### config.mk
export PLATFORM = ihp-sg13g2
export DESIGN_NAME = tx_lane_scheduler
export DESIGN_NICKNAME = d
export VERILOG_FILES = /design/src/rtl/pprx_pkg.sv /design/src/rtl/rr_arbiter4.sv /design/src/rtl/tx_lane_scheduler.sv
export SDC_FILE = /design/constraint.sdc
export NUM_CORES = 1
export LEC_CHECK = 0
export BUFFER_PORTS_ARGS = -buffer_cell sg13g2_buf_2
export CORE_UTILIZATION = 43
export DETAILED_ROUTE_END_ITERATION = 10
export PLACE_DENSITY = 0.77
export SYNTH_ARGS = -nofsm -noshare
export SYNTH_HDL_FRONTEND = slang
export SYNTH_SLANG_ARGS = --single-unit
### constraint.sdc
create_clock -name clk_4f -period 1.2 [get_ports clk_4f]
set_input_delay 0.12 -clock clk_4f [delete_from_list [all_inputs] [get_ports clk_4f]]
set_output_delay 0.12 -clock clk_4f [all_outputs]
set_load 0.01 [all_outputs]
### src/rtl/pprx_pkg.sv
// Shared types and constants for the TX lane scheduler.
package pprx_pkg;

  localparam int unsigned NUM_LANES = 4;
  localparam int unsigned LANE_W    = 2;
  localparam int unsigned BYTE_W    = 8;
  localparam int unsigned SYNC_W    = 3;
  localparam int unsigned CNT_W     = 16;

  localparam logic [BYTE_W-1:0] IDLE_BYTE_DEF = 8'hBC;

  typedef enum logic [1:0] {
    ST_OFF  = 2'd0,
    ST_SYNC = 2'd1,
    ST_RUN  = 2'd2
  } state_e;

  // One output beat toward the serializer.
  typedef struct packed {
    logic [BYTE_W-1:0] data;
    logic              valid;
    logic [LANE_W-1:0] lane;
  } beat_t;

  // Lane index k positions after base, wrapping over the four lanes.
  function automatic logic [LANE_W-1:0] lane_after(input logic [LANE_W-1:0] base,
                                                   input int unsigned k);
    return LANE_W'(base + LANE_W'(k));
  endfunction

endpackage

### src/rtl/rr_arbiter4.sv
// Four-way round-robin arbiter: search starts at the lane after ptr.
module rr_arbiter4
  import pprx_pkg::*;
(
  input  logic [NUM_LANES-1:0] req,
  input  logic [LANE_W-1:0]    ptr,
  output logic [NUM_LANES-1:0] gnt,
  output logic [LANE_W-1:0]    idx,
  output logic                 any
);

  // Walk lanes ptr+1 .. ptr+4; first requester wins, lane ptr itself is last.
  always_comb begin
    logic [LANE_W-1:0] cand;
    gnt  = '0;
    idx  = '0;
    any  = 1'b0;
    cand = '0;
    for (int unsigned k = 1; k <= NUM_LANES; k++) begin
      cand = lane_after(ptr, k);
      if (!any && req[cand]) begin
        any       = 1'b1;
        gnt[cand] = 1'b1;
        idx       = cand;
      end
    end
  end

endmodule

### src/rtl/tx_lane_scheduler.sv
// Round-robin byte scheduler: merges four lanes into one serializer byte stream
// after a short idle-byte sync preamble.
module tx_lane_scheduler
  import pprx_pkg::*;
#(
  parameter logic [7:0]  IDLE_BYTE   = IDLE_BYTE_DEF,
  parameter int unsigned INIT_CYCLES = 4
) (
  input  logic       clk_4f,
  input  logic       reset,
  input  logic       enable,
  input  logic [3:0] lane_mask,
  input  logic [7:0] data_0p,
  input  logic [7:0] data_1p,
  input  logic [7:0] data_2p,
  input  logic [7:0] data_3p,
  input  logic       valid_0p,
  input  logic       valid_1p,
  input  logic       valid_2p,
  input  logic       valid_3p,
  output logic       ready_0p,
  output logic       ready_1p,
  output logic       ready_2p,
  output logic       ready_3p,
  output logic [7:0] data_out,
  output logic       valid_out,
  output logic [1:0] lane_sel,
  output logic       active
);

  localparam logic [SYNC_W-1:0] SYNC_LAST = SYNC_W'(INIT_CYCLES - 1);
  localparam logic [LANE_W-1:0] PTR_RST   = LANE_W'(NUM_LANES - 1);

  state_e               state_q, state_d;
  logic [SYNC_W-1:0]    sync_cnt_q;
  logic [LANE_W-1:0]    ptr_q;
  logic [CNT_W-1:0]     sent_count_q;

  logic [BYTE_W-1:0]    lane_data [NUM_LANES];
  logic [NUM_LANES-1:0] valid_vec;
  logic [NUM_LANES-1:0] arb_req;
  logic [NUM_LANES-1:0] arb_gnt;
  logic [LANE_W-1:0]    arb_idx;
  logic                 arb_any;

  logic [NUM_LANES-1:0] ready_vec;
  logic                 xfer;
  beat_t                beat_d;

  assign lane_data[0] = data_0p;
  assign lane_data[1] = data_1p;
  assign lane_data[2] = data_2p;
  assign lane_data[3] = data_3p;
  assign valid_vec    = {valid_3p, valid_2p, valid_1p, valid_0p};

  // Only RUN with enable held high may grant; mask gates lanes the same cycle.
  assign arb_req = (state_q == ST_RUN && enable) ? (valid_vec & lane_mask) : '0;

  rr_arbiter4 u_arb (
    .req (arb_req),
    .ptr (ptr_q),
    .gnt (arb_gnt),
    .idx (arb_idx),
    .any (arb_any)
  );

  // State register.
  always_ff @(posedge clk_4f or posedge reset) begin
    if (reset) state_q <= ST_OFF;
    else       state_q <= state_d;
  end

  // Next-state logic: enable low always returns to OFF.
  always_comb begin
    state_d = state_q;
    case (state_q)
      ST_OFF:  if (enable) state_d = ST_SYNC;
      ST_SYNC: begin
        if (!enable)                     state_d = ST_OFF;
        else if (sync_cnt_q == SYNC_LAST) state_d = ST_RUN;
      end
      ST_RUN:  if (!enable) state_d = ST_OFF;
      default: state_d = ST_OFF;
    endcase
  end

  // Output logic: grant lines and the beat to be registered this edge.
  always_comb begin
    ready_vec = '0;
    xfer      = 1'b0;
    beat_d    = '{data: IDLE_BYTE, valid: 1'b0, lane: lane_sel};
    if (arb_any) begin
      ready_vec = arb_gnt;
      xfer      = 1'b1;
      beat_d    = '{data: lane_data[arb_idx], valid: 1'b1, lane: arb_idx};
    end
  end

  assign ready_0p = ready_vec[0];
  assign ready_1p = ready_vec[1];
  assign ready_2p = ready_vec[2];
  assign ready_3p = ready_vec[3];

  // SYNC dwell counter: cleared on entry, counts only while in SYNC.
  always_ff @(posedge clk_4f or posedge reset) begin
    if (reset) begin
      sync_cnt_q <= '0;
    end else if (state_q != ST_SYNC && state_d == ST_SYNC) begin
      sync_cnt_q <= '0;
    end else if (state_q == ST_SYNC) begin
      sync_cnt_q <= SYNC_W'(sync_cnt_q + SYNC_W'(1));
    end
  end

  // Registered outputs, round-robin pointer and debug transfer count.
  always_ff @(posedge clk_4f or posedge reset) begin
    if (reset) begin
      data_out     <= IDLE_BYTE;
      valid_out    <= 1'b0;
      lane_sel     <= '0;
      active       <= 1'b0;
      ptr_q        <= PTR_RST;
      sent_count_q <= '0;
    end else begin
      data_out  <= beat_d.data;
      valid_out <= beat_d.valid;
      lane_sel  <= beat_d.lane;
      active    <= (state_d == ST_RUN);
      if (xfer) begin
        ptr_q        <= arb_idx;
        sent_count_q <= CNT_W'(sent_count_q + CNT_W'(1));
      end
    end
  end

endmodule

==> results of run 1 <==
[layout by cell type, fill, tap and decap left out, types with 4 or more instances in the layout]
cell type / synthesis / routed
a21o_1: 4 / 4
nor2_1: 8 / 8
dfrbpq_1: 18 / 15
nor3_1: 8 / 8
a21oi_1: 12 / 12
nor4_2: 1 / 4
o21ai_1: 5 / 5
buf_1: 3 / 20
a22oi_1: 14 / 14
nand2_1: 6 / 6
inv_1: 36 / 38
a221oi_1: 10 / 10
buf_2: 0 / 70
[cell type report]
| cell class | count | area share |
|---|---|---|
| flip-flops and latches | 18 | 0.317 |
| inverters | 36 | 0.0699 |
| repair buffers | 85 | 0.265 |
| clock inverters | 2 | 0.00389 |
| multi-input cells | 84 | 0.326 |
| clock buffers | 6 | 0.0188 |
[stage by stage]
step / worst slack, ns / hold slack [ns] / power (mW) / cell area [um2]
2_1_floorplan: 0.0297 / 0.199 / 1.22 / 2040
3_3_place_gp: 0.0162 / 0.290 / 1.35 / 2630
3_5_place_dp: -0.0418 / 0.296 / 1.38 / 2630
4_1_cts: 0.0153 / 0.0994 / 1.61 / 2710
5_1_grt: -0.0114 / 0.0854 / 1.71 / 2800
6_report: 0.0582 / 0.0926 / 1.62 / 2800
[per-layer routing]
layer,vias up,global-route usage
Metal1,686,-
Metal2,594,0.200
Metal4,0,0
Metal3,59,0.0969
Metal5,-,0
[sequential cells by signal, summed over array words and instances, names as in the netlist]
name	count
data_out	8
ptr_q	2
active	1
lane_sel	2
sync_cnt_q	3
valid_out	1
state_q	1
[worst max-delay path, stage by stage (launching register included)]
cell and delay, ns:
dfrbpq_2 0.22, nand3_1 0.14, a221oi_1 0.22, nor3_2 0.10, buf_2 0.13, a221oi_1 0.16
a21oi_1 0.06
[timing repair]
item,in CTS,in global routing
endpoints found under the hold margin,0,0
pin swaps,0,5
setup buffers,1,6
cloned,0,0
endpoints found under the setup margin,7,11
gates resized for setup,1,10
[logic make-up (layout without fill, tap and decap cells)]
family                 count (synthesis)  count (layout)  share of synthesized area
buffers and inverters                 42             129                      0.137
AOI/OAI and AO/OA                     45              45                      0.246
DFF                                   18              18                      0.432
muxes                                  1               1                    0.00889
and+or+nand+nor                       38              38                      0.176
[worst max path at each step]
stage,to,slack (ns),cells past startpoint
global placement,data_out[3]$_DFF_PP1_,0.02,7
floorplan,data_out[0]$_DFF_PP0_,0.03,6
detailed placement,data_out[1]$_DFF_PP0_,-0.04,7
global route,data_out[7]$_DFF_PP1_,-0.01,6
CTS,data_out[1]$_DFF_PP0_,0.02,6
finish,data_out[7]$_DFF_PP1_,0.06,6
[power breakdown]
part / switching (mW) / internal (mW)
clock network: 0.138 / 0.0971
logic: 0.186 / 0.165
registers: 0.0686 / 0.963
total: 0.392 / 1.23
==> flow_summary.toml, run 1 <==
[min_path]
hold_depth = 3
min_from = "enable"
whs_endpoint = "active$_DFF_PP0_"
hold_path_class = "in2reg"

[timing]
worst_pin_slew_ns = 0.215
rsz0062_at_grt = "yes"
fmax_ghz = 0.876
tns_ns = 0
layout_min_cycle_time_ns = 1.14
setup_viol = 0
relSlewSlack = 0.914
drv_fanout = 0
fin_crit_sh = 0.951
drv_slew = 0
finalHoldViolations = 0
skew_ns = 0.00817

[worst_setup_path]
critPathLaunch = "ptr_q[0]$_DFFE_PP1P_"
end_kind = "register"
crit_arrival_ns = 1.21
r2r-end = "data_out[7]$_DFF_PP1_"
reg2reg_slack_ns = 0.06
r2r_start = "ptr_q[0]$_DFFE_PP1P_"
cp_max_fo = 8
reg2regPathDepth = 6
cp_data_required_time_ns = 1.27
crit_path_start_kind = "register"
critical_path_class = "reg2reg"

[routing]
drt_pass1_iterations = 4
route.vias.total = 1339
route.detailed.drc = 0
route.antenna.remaining_nets = 0
wl_per_cell_um = 23.7
wl_metal3_um = 2110
vias_per_cell = 5.80
drt_iter0_drc = 77
top_layer = "Metal4"
totalWireLength_um = 5480
metal4_length_um = 310
metal2_length_um = 3060

[layout]
multi_input_area_um2 = 913
drive_above_1_share = 0.346
fin_util = 0.635
nets = 273
final_cells = 231
diodes = 0
nFillCells = 255
syn2layout_area_growth_pct = 37.2
regArea_um2 = 887

[yosys]
synth_common_cells = "inv_1, dfrbpq_1, a22oi_1"
synth_nets = 187
synth_area_um2 = 2040
ys_seq_area_frac = 0.432
ys_warn_count = 1
yosysTopAreaCell = "dfrbpq_1"
syn_inst = 144
avgSynthCellArea_um2 = 14.2
ys_top_cells_by_area = "dfrbpq_1, inv_1, a22oi_1"
synth.most_common_cell = "inv_1"
synth_seq_cells = 18
synth_cell_types = 24
synth_top_area_frac = 0.432
synthFlopType = "dfrbpq_1"

[clocking]
h-tree-depth = 2
cts_made_buffers = 5
clock_latency_ns = 0.19
clk_pin_slew_ns = 0.06
root_buffer = "buf_2"
cts_hold_buf = 0
cts_tree = "done"
clk_path_buf_depth = 2
clock_sinks = 18

[placed_design]
place.gp.congestion = 0.540
placedCellCount = 216
hpwlAfterDp_um = 4610
portBuffers = 58

[power]
pwr_density_cell_nw_per_um2 = 578
p_leak_nw = 111
ir_drop_v = 0.00351

[die]
initial_core_util = 0.463
die_w_um = 104
ios = 59
core-area_um2 = 4410
die-area_um2 = 10800
rows = 17
taps = 0
fp.dieH_um = 104

[global_route]
grt_usage = 0.0709
grt_pass1_vias = 1308
grt_pass1_wl_um = 8400
grt_overflow = 0
grt_max_degree = 9
antenna_found_initial = 0

[job]
drv_cap = 0

[outcome]
status = "completed"
Power figures use the tool's default switching activity.
==> inputs of run 2 (changes only) <==
--- a/config.mk
+++ b/config.mk
@@ -6,6 +6,8 @@
 export NUM_CORES = 1
 export LEC_CHECK = 0
 export BUFFER_PORTS_ARGS = -buffer_cell sg13g2_buf_2
+export CAP_MARGIN = 25
+export CORE_MARGIN = 24
 export CORE_UTILIZATION = 43
 export DETAILED_ROUTE_END_ITERATION = 10
 export PLACE_DENSITY = 0.77
==> flow_summary.toml, run 2 (synthesis results as in run 1) <==
[outcome]
status = "finished with violations"
violations = "setup timing"

[routing]
vias_per_cell = 5.73
totalWireLength_um = 5930
wl_per_cell_um = 25.0
drt_pass1_iterations = 4
route.antenna.remaining_nets = 0
route.detailed.drc = 0
drt_iter0_drc = 135
route.vias.total = 1359

[power]
p_switching_mw = 0.391
pwr_density_cell_nw_per_um2 = 571
ir_drop_v = 0.00166
sequentialPowerShare = 0.637
p_leak_nw = 113
swShare = 0.241
p_comb_frac = 0.234
clockPowerShare = 0.129
internal_power_mw = 1.23

[die]
rows = 17
die-area_um2 = 13700
initial_core_util = 0.463
taps = 0
ios = 59
fp.dieH_um = 117
die_w_um = 117
core-area_um2 = 4410

[timing]
drv_slew = 0
fin_ws_ns = -0.00364
worst_pin_slew_ns = 0.221
skew_ns = 0.00363
finalHoldViolations = 0
fmax_ghz = 0.831
relSlewSlack = 0.912
drv_fanout = 0
setup_viol = 1
tns_ns = -0.00364
layout_min_cycle_time_ns = 1.20
fin_crit_sh = 1.00
rsz0062_at_grt = "yes"

[layout]
drive_above_1_share = 0.333
fin_util = 0.645
final_cell_mix = "buf_2, inv_1, buf_1"
nets = 280
diodes = 0
largestRegisters = "data_out: 8 flops, sync_cnt_q: 3 flops"
final_common_cell = "buf_2"
syn2layout_area_growth_pct = 39.4
top_register = "data_out"
nFillCells = 241
largest_register_ffs = 8

[worst_setup_path]
crit_path_start_kind = "register"
cp_max_fo = 6
end_kind = "register"
cp_data_required_time_ns = 1.24
crit_arrival_ns = 1.25
critical_path_class = "reg2reg"

[clocking]
clock_latency_ns = 0.18
root_buffer = "buf_2"
cts_hold_buf = 0
cts_made_buffers = 5
clock_sinks = 18
cts_tree = "done"
h-tree-depth = 2
clk_path_buf_depth = 2
clk_pin_slew_ns = 0.05

[placed_design]
portBuffers = 58
hpwlAfterDp_um = 4850
place.gp.congestion = 0.562

[global_route]
grt_pass1_wl_um = 8830
gr-max-usage-layer = "Metal2"
grt_usage = 0.0577
antenna_found_initial = 0
grt_pass1_vias = 1343
metal2_usage = 0.155
grt_overflow = 0
grt_util_metal3 = 0.0839
grt_use_metal4 = 0
grt_max_degree = 9

[min_path]
hold_path_class = "in2reg"

[job]
drv_cap = 0
## run 2: changes by cell type in the layout (fill, tap and decap cells not counted), sizes merged
cell	change
buf	+6
## run 2: layout make-up
type                    count  area (um2)  share of cell area
flip-flops and latches     18         887               0.312
repair buffers             92         815               0.286
multi-input cells          84         891               0.313
clock buffers               5        45.4              0.0159
inverters                  36         196              0.0689
clock inverters             2        10.9             0.00383
## run 2: through the flow
| stage | instances | hold slack [ns] | total power, mW | worst slack (ns) | area, um2 |
|---|---|---|---|---|---|
| 2_1_floorplan | 144 | 0.199 | 1.22 | 0.0297 | 2040 |
| 5_1_grt | 237 | 0.0949 | 1.70 | -0.0986 | 2840 |
| 3_5_place_dp | 215 | 0.296 | 1.38 | -0.0849 | 2630 |
| 6_report | 237 | 0.115 | 1.62 | -0.00364 | 2840 |
| 4_1_cts | 231 | 0.111 | 1.59 | 0.00518 | 2770 |
| 3_3_place_gp | 215 | 0.296 | 1.36 | -0.0128 | 2630 |
## run 2: power groups by stage
stage                     combinational (mW)  clock [mW]  sequential (mW)
after CTS                              0.344       0.213             1.04
after global placement                 0.318           0             1.04
final                                  0.380       0.209             1.04
after global routing                   0.420       0.240             1.04
after floorplan                        0.198           0             1.02
after detailed placement               0.338           0             1.04
## run 2: path summary, 6_finish.rpt
check | start | end | slack [ns] | cells after the start
worst min register to register | lane_sel[1]$_DFFE_PP0P_ | lane_sel[1]$_DFFE_PP0P_ | 0.32 | 2
worst min-delay path | enable | active$_DFF_PP0_ | 0.11 | 3
worst max register to register | ptr_q[0]$_DFFE_PP1P_ | data_out[6]$_DFF_PP0_ | -0.004 | 7
min in group asynchronous | reset | data_out[2]$_DFF_PP1_ | 0.21 | 2
max in group asynchronous | reset | sync_cnt_q[2]$_DFFE_PP0P_ | 0.69 | 3
worst max-delay path | ptr_q[0]$_DFFE_PP1P_ | data_out[6]$_DFF_PP0_ | -0.004 | 7
## run 2: timing repair
item,CTS,global route
endpoints found under the setup margin,8,11
endpoints found under the hold margin,0,0
setup buffers,9,7
pin swaps,5,8
gates resized for setup,5,7
## run 2: per-layer routing
layer / part of all wire / wire (um)
Metal2: 0.55 / 3270
Metal3: 0.42 / 2470
Metal4: 0.032 / 191
Metal5: 0 / 0
## run 2: worst max-delay path, stage by stage, from the launching register on
cell and delay (ns):
dfrbpq_2 0.23, buf_1 0.09, and4_1 0.17, a221oi_1 0.06, nor3_2 0.18, buf_2 0.15
a22oi_1 0.07, a21oi_1 0.12
==> inputs of run 3 (changes only) <==
--- a/config.mk
+++ b/config.mk
@@ -5,10 +5,12 @@
 export SDC_FILE = /design/constraint.sdc
 export NUM_CORES = 1
 export LEC_CHECK = 0
+export ABC_AREA = 1
 export BUFFER_PORTS_ARGS = -buffer_cell sg13g2_buf_2
 export CAP_MARGIN = 25
+export CORE_ASPECT_RATIO = 0.8
 export CORE_MARGIN = 24
-export CORE_UTILIZATION = 43
+export CORE_UTILIZATION = 46
 export DETAILED_ROUTE_END_ITERATION = 10
 export PLACE_DENSITY = 0.77
 export SYNTH_ARGS = -nofsm -noshare
==> constraint.sdc (replaced) <==
create_clock -name clk_4f -period 1.2 [get_ports clk_4f]
set_input_delay 0.24 -clock clk_4f [delete_from_list [all_inputs] [get_ports clk_4f]]
set_output_delay 0.24 -clock clk_4f [all_outputs]
set_load 0.01 [all_outputs]
==> flow_summary.toml, run 3 <==
[outcome]
status = "finished with violations"
violations = "setup timing"

[timing]
fmax_ghz = 0.591
drv_slew = 0
setup_viol = 17
fin_crit_sh = 1.41
tns_ns = -6.63
worst_pin_slew_ns = 0.190
finalHoldViolations = 0
relSlewSlack = 0.924
drv_fanout = 0
hold_slack_ns = 0.263
layout_min_cycle_time_ns = 1.69
fin_ws_ns = -0.492
skew_ns = 0.00426
rsz0062_at_grt = "yes"

[global_route]
grt_pass1_vias = 1631
grt_pass1_wl_um = 9730
grt_max_degree = 9
grt_usage = 0.0576
antenna_found_initial = 0
grt_overflow = 0

[worst_setup_path]
r2r-end = "data_out[4]$_DFF_PP1_"
critical_path_class = "reg2out"
cp_max_fo = 4
reg2reg_slack_ns = -0.45
cp_data_required_time_ns = 0.96
crit_arrival_ns = 1.45
r2r_start = "state_q[0]$_DFF_PP0_"
end_kind = "output port"
reg2regPathDepth = 15
crit_path_start_kind = "register"

[job]
drv_cap = 0

[yosys]
ys_seq_area_frac = 0.341
synth_seq_cells = 18
synth_area_um2 = 2590
avgSynthCellArea_um2 = 12.1
ys_top_cells_by_area = "dfrbpq_1, nand2_1, nand3_1"
yosysTopAreaCell = "dfrbpq_1"
synthFlopType = "dfrbpq_1"
ys_warn_count = 1
synth_top_area_frac = 0.341
synth.most_common_cell = "nand2_1"
synth_common_cells = "nand2_1, nand3_1, inv_1"
synth_cell_types = 20
synth_nets = 257
syn_inst = 214

[power]
ir_drop_v = 0.00930
p_leak_nw = 125
pwr_density_cell_nw_per_um2 = 874

[die]
taps = 0
rows = 17
die-area_um2 = 15200
die_w_um = 132
ios = 59
fp.dieH_um = 115
core-area_um2 = 5370
initial_core_util = 0.482

[min_path]
hold_depth = 4
hold_path_class = "in2reg"
min_from = "data_2p[5]"
whs_endpoint = "data_out[5]$_DFF_PP1_"

[routing]
metal2_length_um = 3770
drt_pass1_iterations = 6
route.detailed.drc = 0
wl_per_cell_um = 20.5
totalWireLength_um = 7210
route.antenna.remaining_nets = 0
metal4_length_um = 198
wl_metal3_um = 3240
route.vias.total = 1733
drt_iter0_drc = 133
vias_per_cell = 4.94

[clocking]
h-tree-depth = 2
clock_latency_ns = 0.19
cts_hold_buf = 0
root_buffer = "buf_4"
clock_sinks = 18
cts_made_buffers = 5
clk_path_buf_depth = 2
cts_tree = "done"
clk_pin_slew_ns = 0.04

[layout]
postLayoutCellArea_um2 = 3880
top_register = "data_out"
final_cell_mix = "buf_2, buf_1, nand2_2"
largest_register_ffs = 8
diodes = 0
syn2layout_area_growth_pct = 49.8
final_common_cell = "buf_2"
nFillCells = 262
fin_util = 0.723
drive_above_1_share = 0.405
nets = 393
largestRegisters = "data_out: 8 flops, sync_cnt_q: 3 flops"

[placed_design]
placed_area_um2 = 3460
place.gp.congestion = 0.573
portBuffers = 58
pre_cts_ws_ns = -0.384
hpwlAfterDp_um = 5380
[run 3: power breakdown]
| group | internal (mW) | switching (mW) | total (mW) |
|---|---|---|---|
| Sequential | 1.13 | 0.0839 | 1.22 |
| Clock | 0.168 | 0.150 | 0.318 |
| Combinational | 0.871 | 0.985 | 1.86 |
| Total | 2.17 | 1.22 | 3.39 |
[run 3: layer usage]
metal   global-route usage  share of wire  vias to the layer above
Metal3               0.101           0.45                       26
Metal1                   -              -                      962
Metal5                   0              0                        -
Metal2               0.134           0.52                      745
Metal4                   0          0.027                        0
[run 3: timing repair]
action / 4_1_cts / 5_1_grt
setup buffers: 9 / 16
pin swaps: 19 / 22
resized for setup: 20 / 18
hold endpoints to repair: 0 / 0
endpoints found under the setup margin: 16 / 16
[run 3: final cells by class]
type,count,area [um2],area share
clock buffers,6,79.8,0.0206
clock inverters,2,10.9,0.00281
inverters,33,194,0.0500
multi-input cells,155,1450,0.373
flip-flops and latches,18,885,0.228
repair buffers,137,1260,0.325
[run 3: through the flow]
step / power [mW] / cells
2_1_floorplan: 2.20 / 214
3_3_place_gp: 2.76 / 321
3_5_place_dp: 2.78 / 321
4_1_cts: 3.21 / 337
5_1_grt: 3.60 / 351
6_report: 3.39 / 351
[run 3: worst max-delay path by stage]
stage,cells after the start,from,slack [ns],end
detailed placement,14,enable,-0.38,data_out[2]$_DFF_PP1_
CTS,11,state_q[0]$_DFF_PP0_,-0.39,ready_2p
floorplan,15,enable,-0.16,data_out[1]$_DFF_PP0_
global route,11,state_q[0]$_DFF_PP0_,-0.65,ready_2p
global placement,15,enable,-0.32,data_out[2]$_DFF_PP1_
finish,11,state_q[0]$_DFF_PP0_,-0.49,ready_2p
[run 3: critical path, cell delays in order (launching register included)]
cell and delay (ns):
dfrbpq_2 0.20, inv_4 0.02, nor2b_2 0.13, buf_1 0.10, nand3_1 0.15, nand3_1 0.12
nand2_2 0.11, buf_2 0.11, nand4_1 0.06, buf_1 0.08, nand4_1 0.08, buf_2 0.10
[run 3: logic make-up (layout without fill, tap and decap cells)]
| group | count (synthesis) | count (layout) | share of synthesized area |
|---|---|---|---|
| buf+inv | 41 | 178 | 0.127 |
| compound gates | 12 | 12 | 0.0427 |
| flops | 18 | 18 | 0.341 |
| simple gates | 143 | 143 | 0.490 |
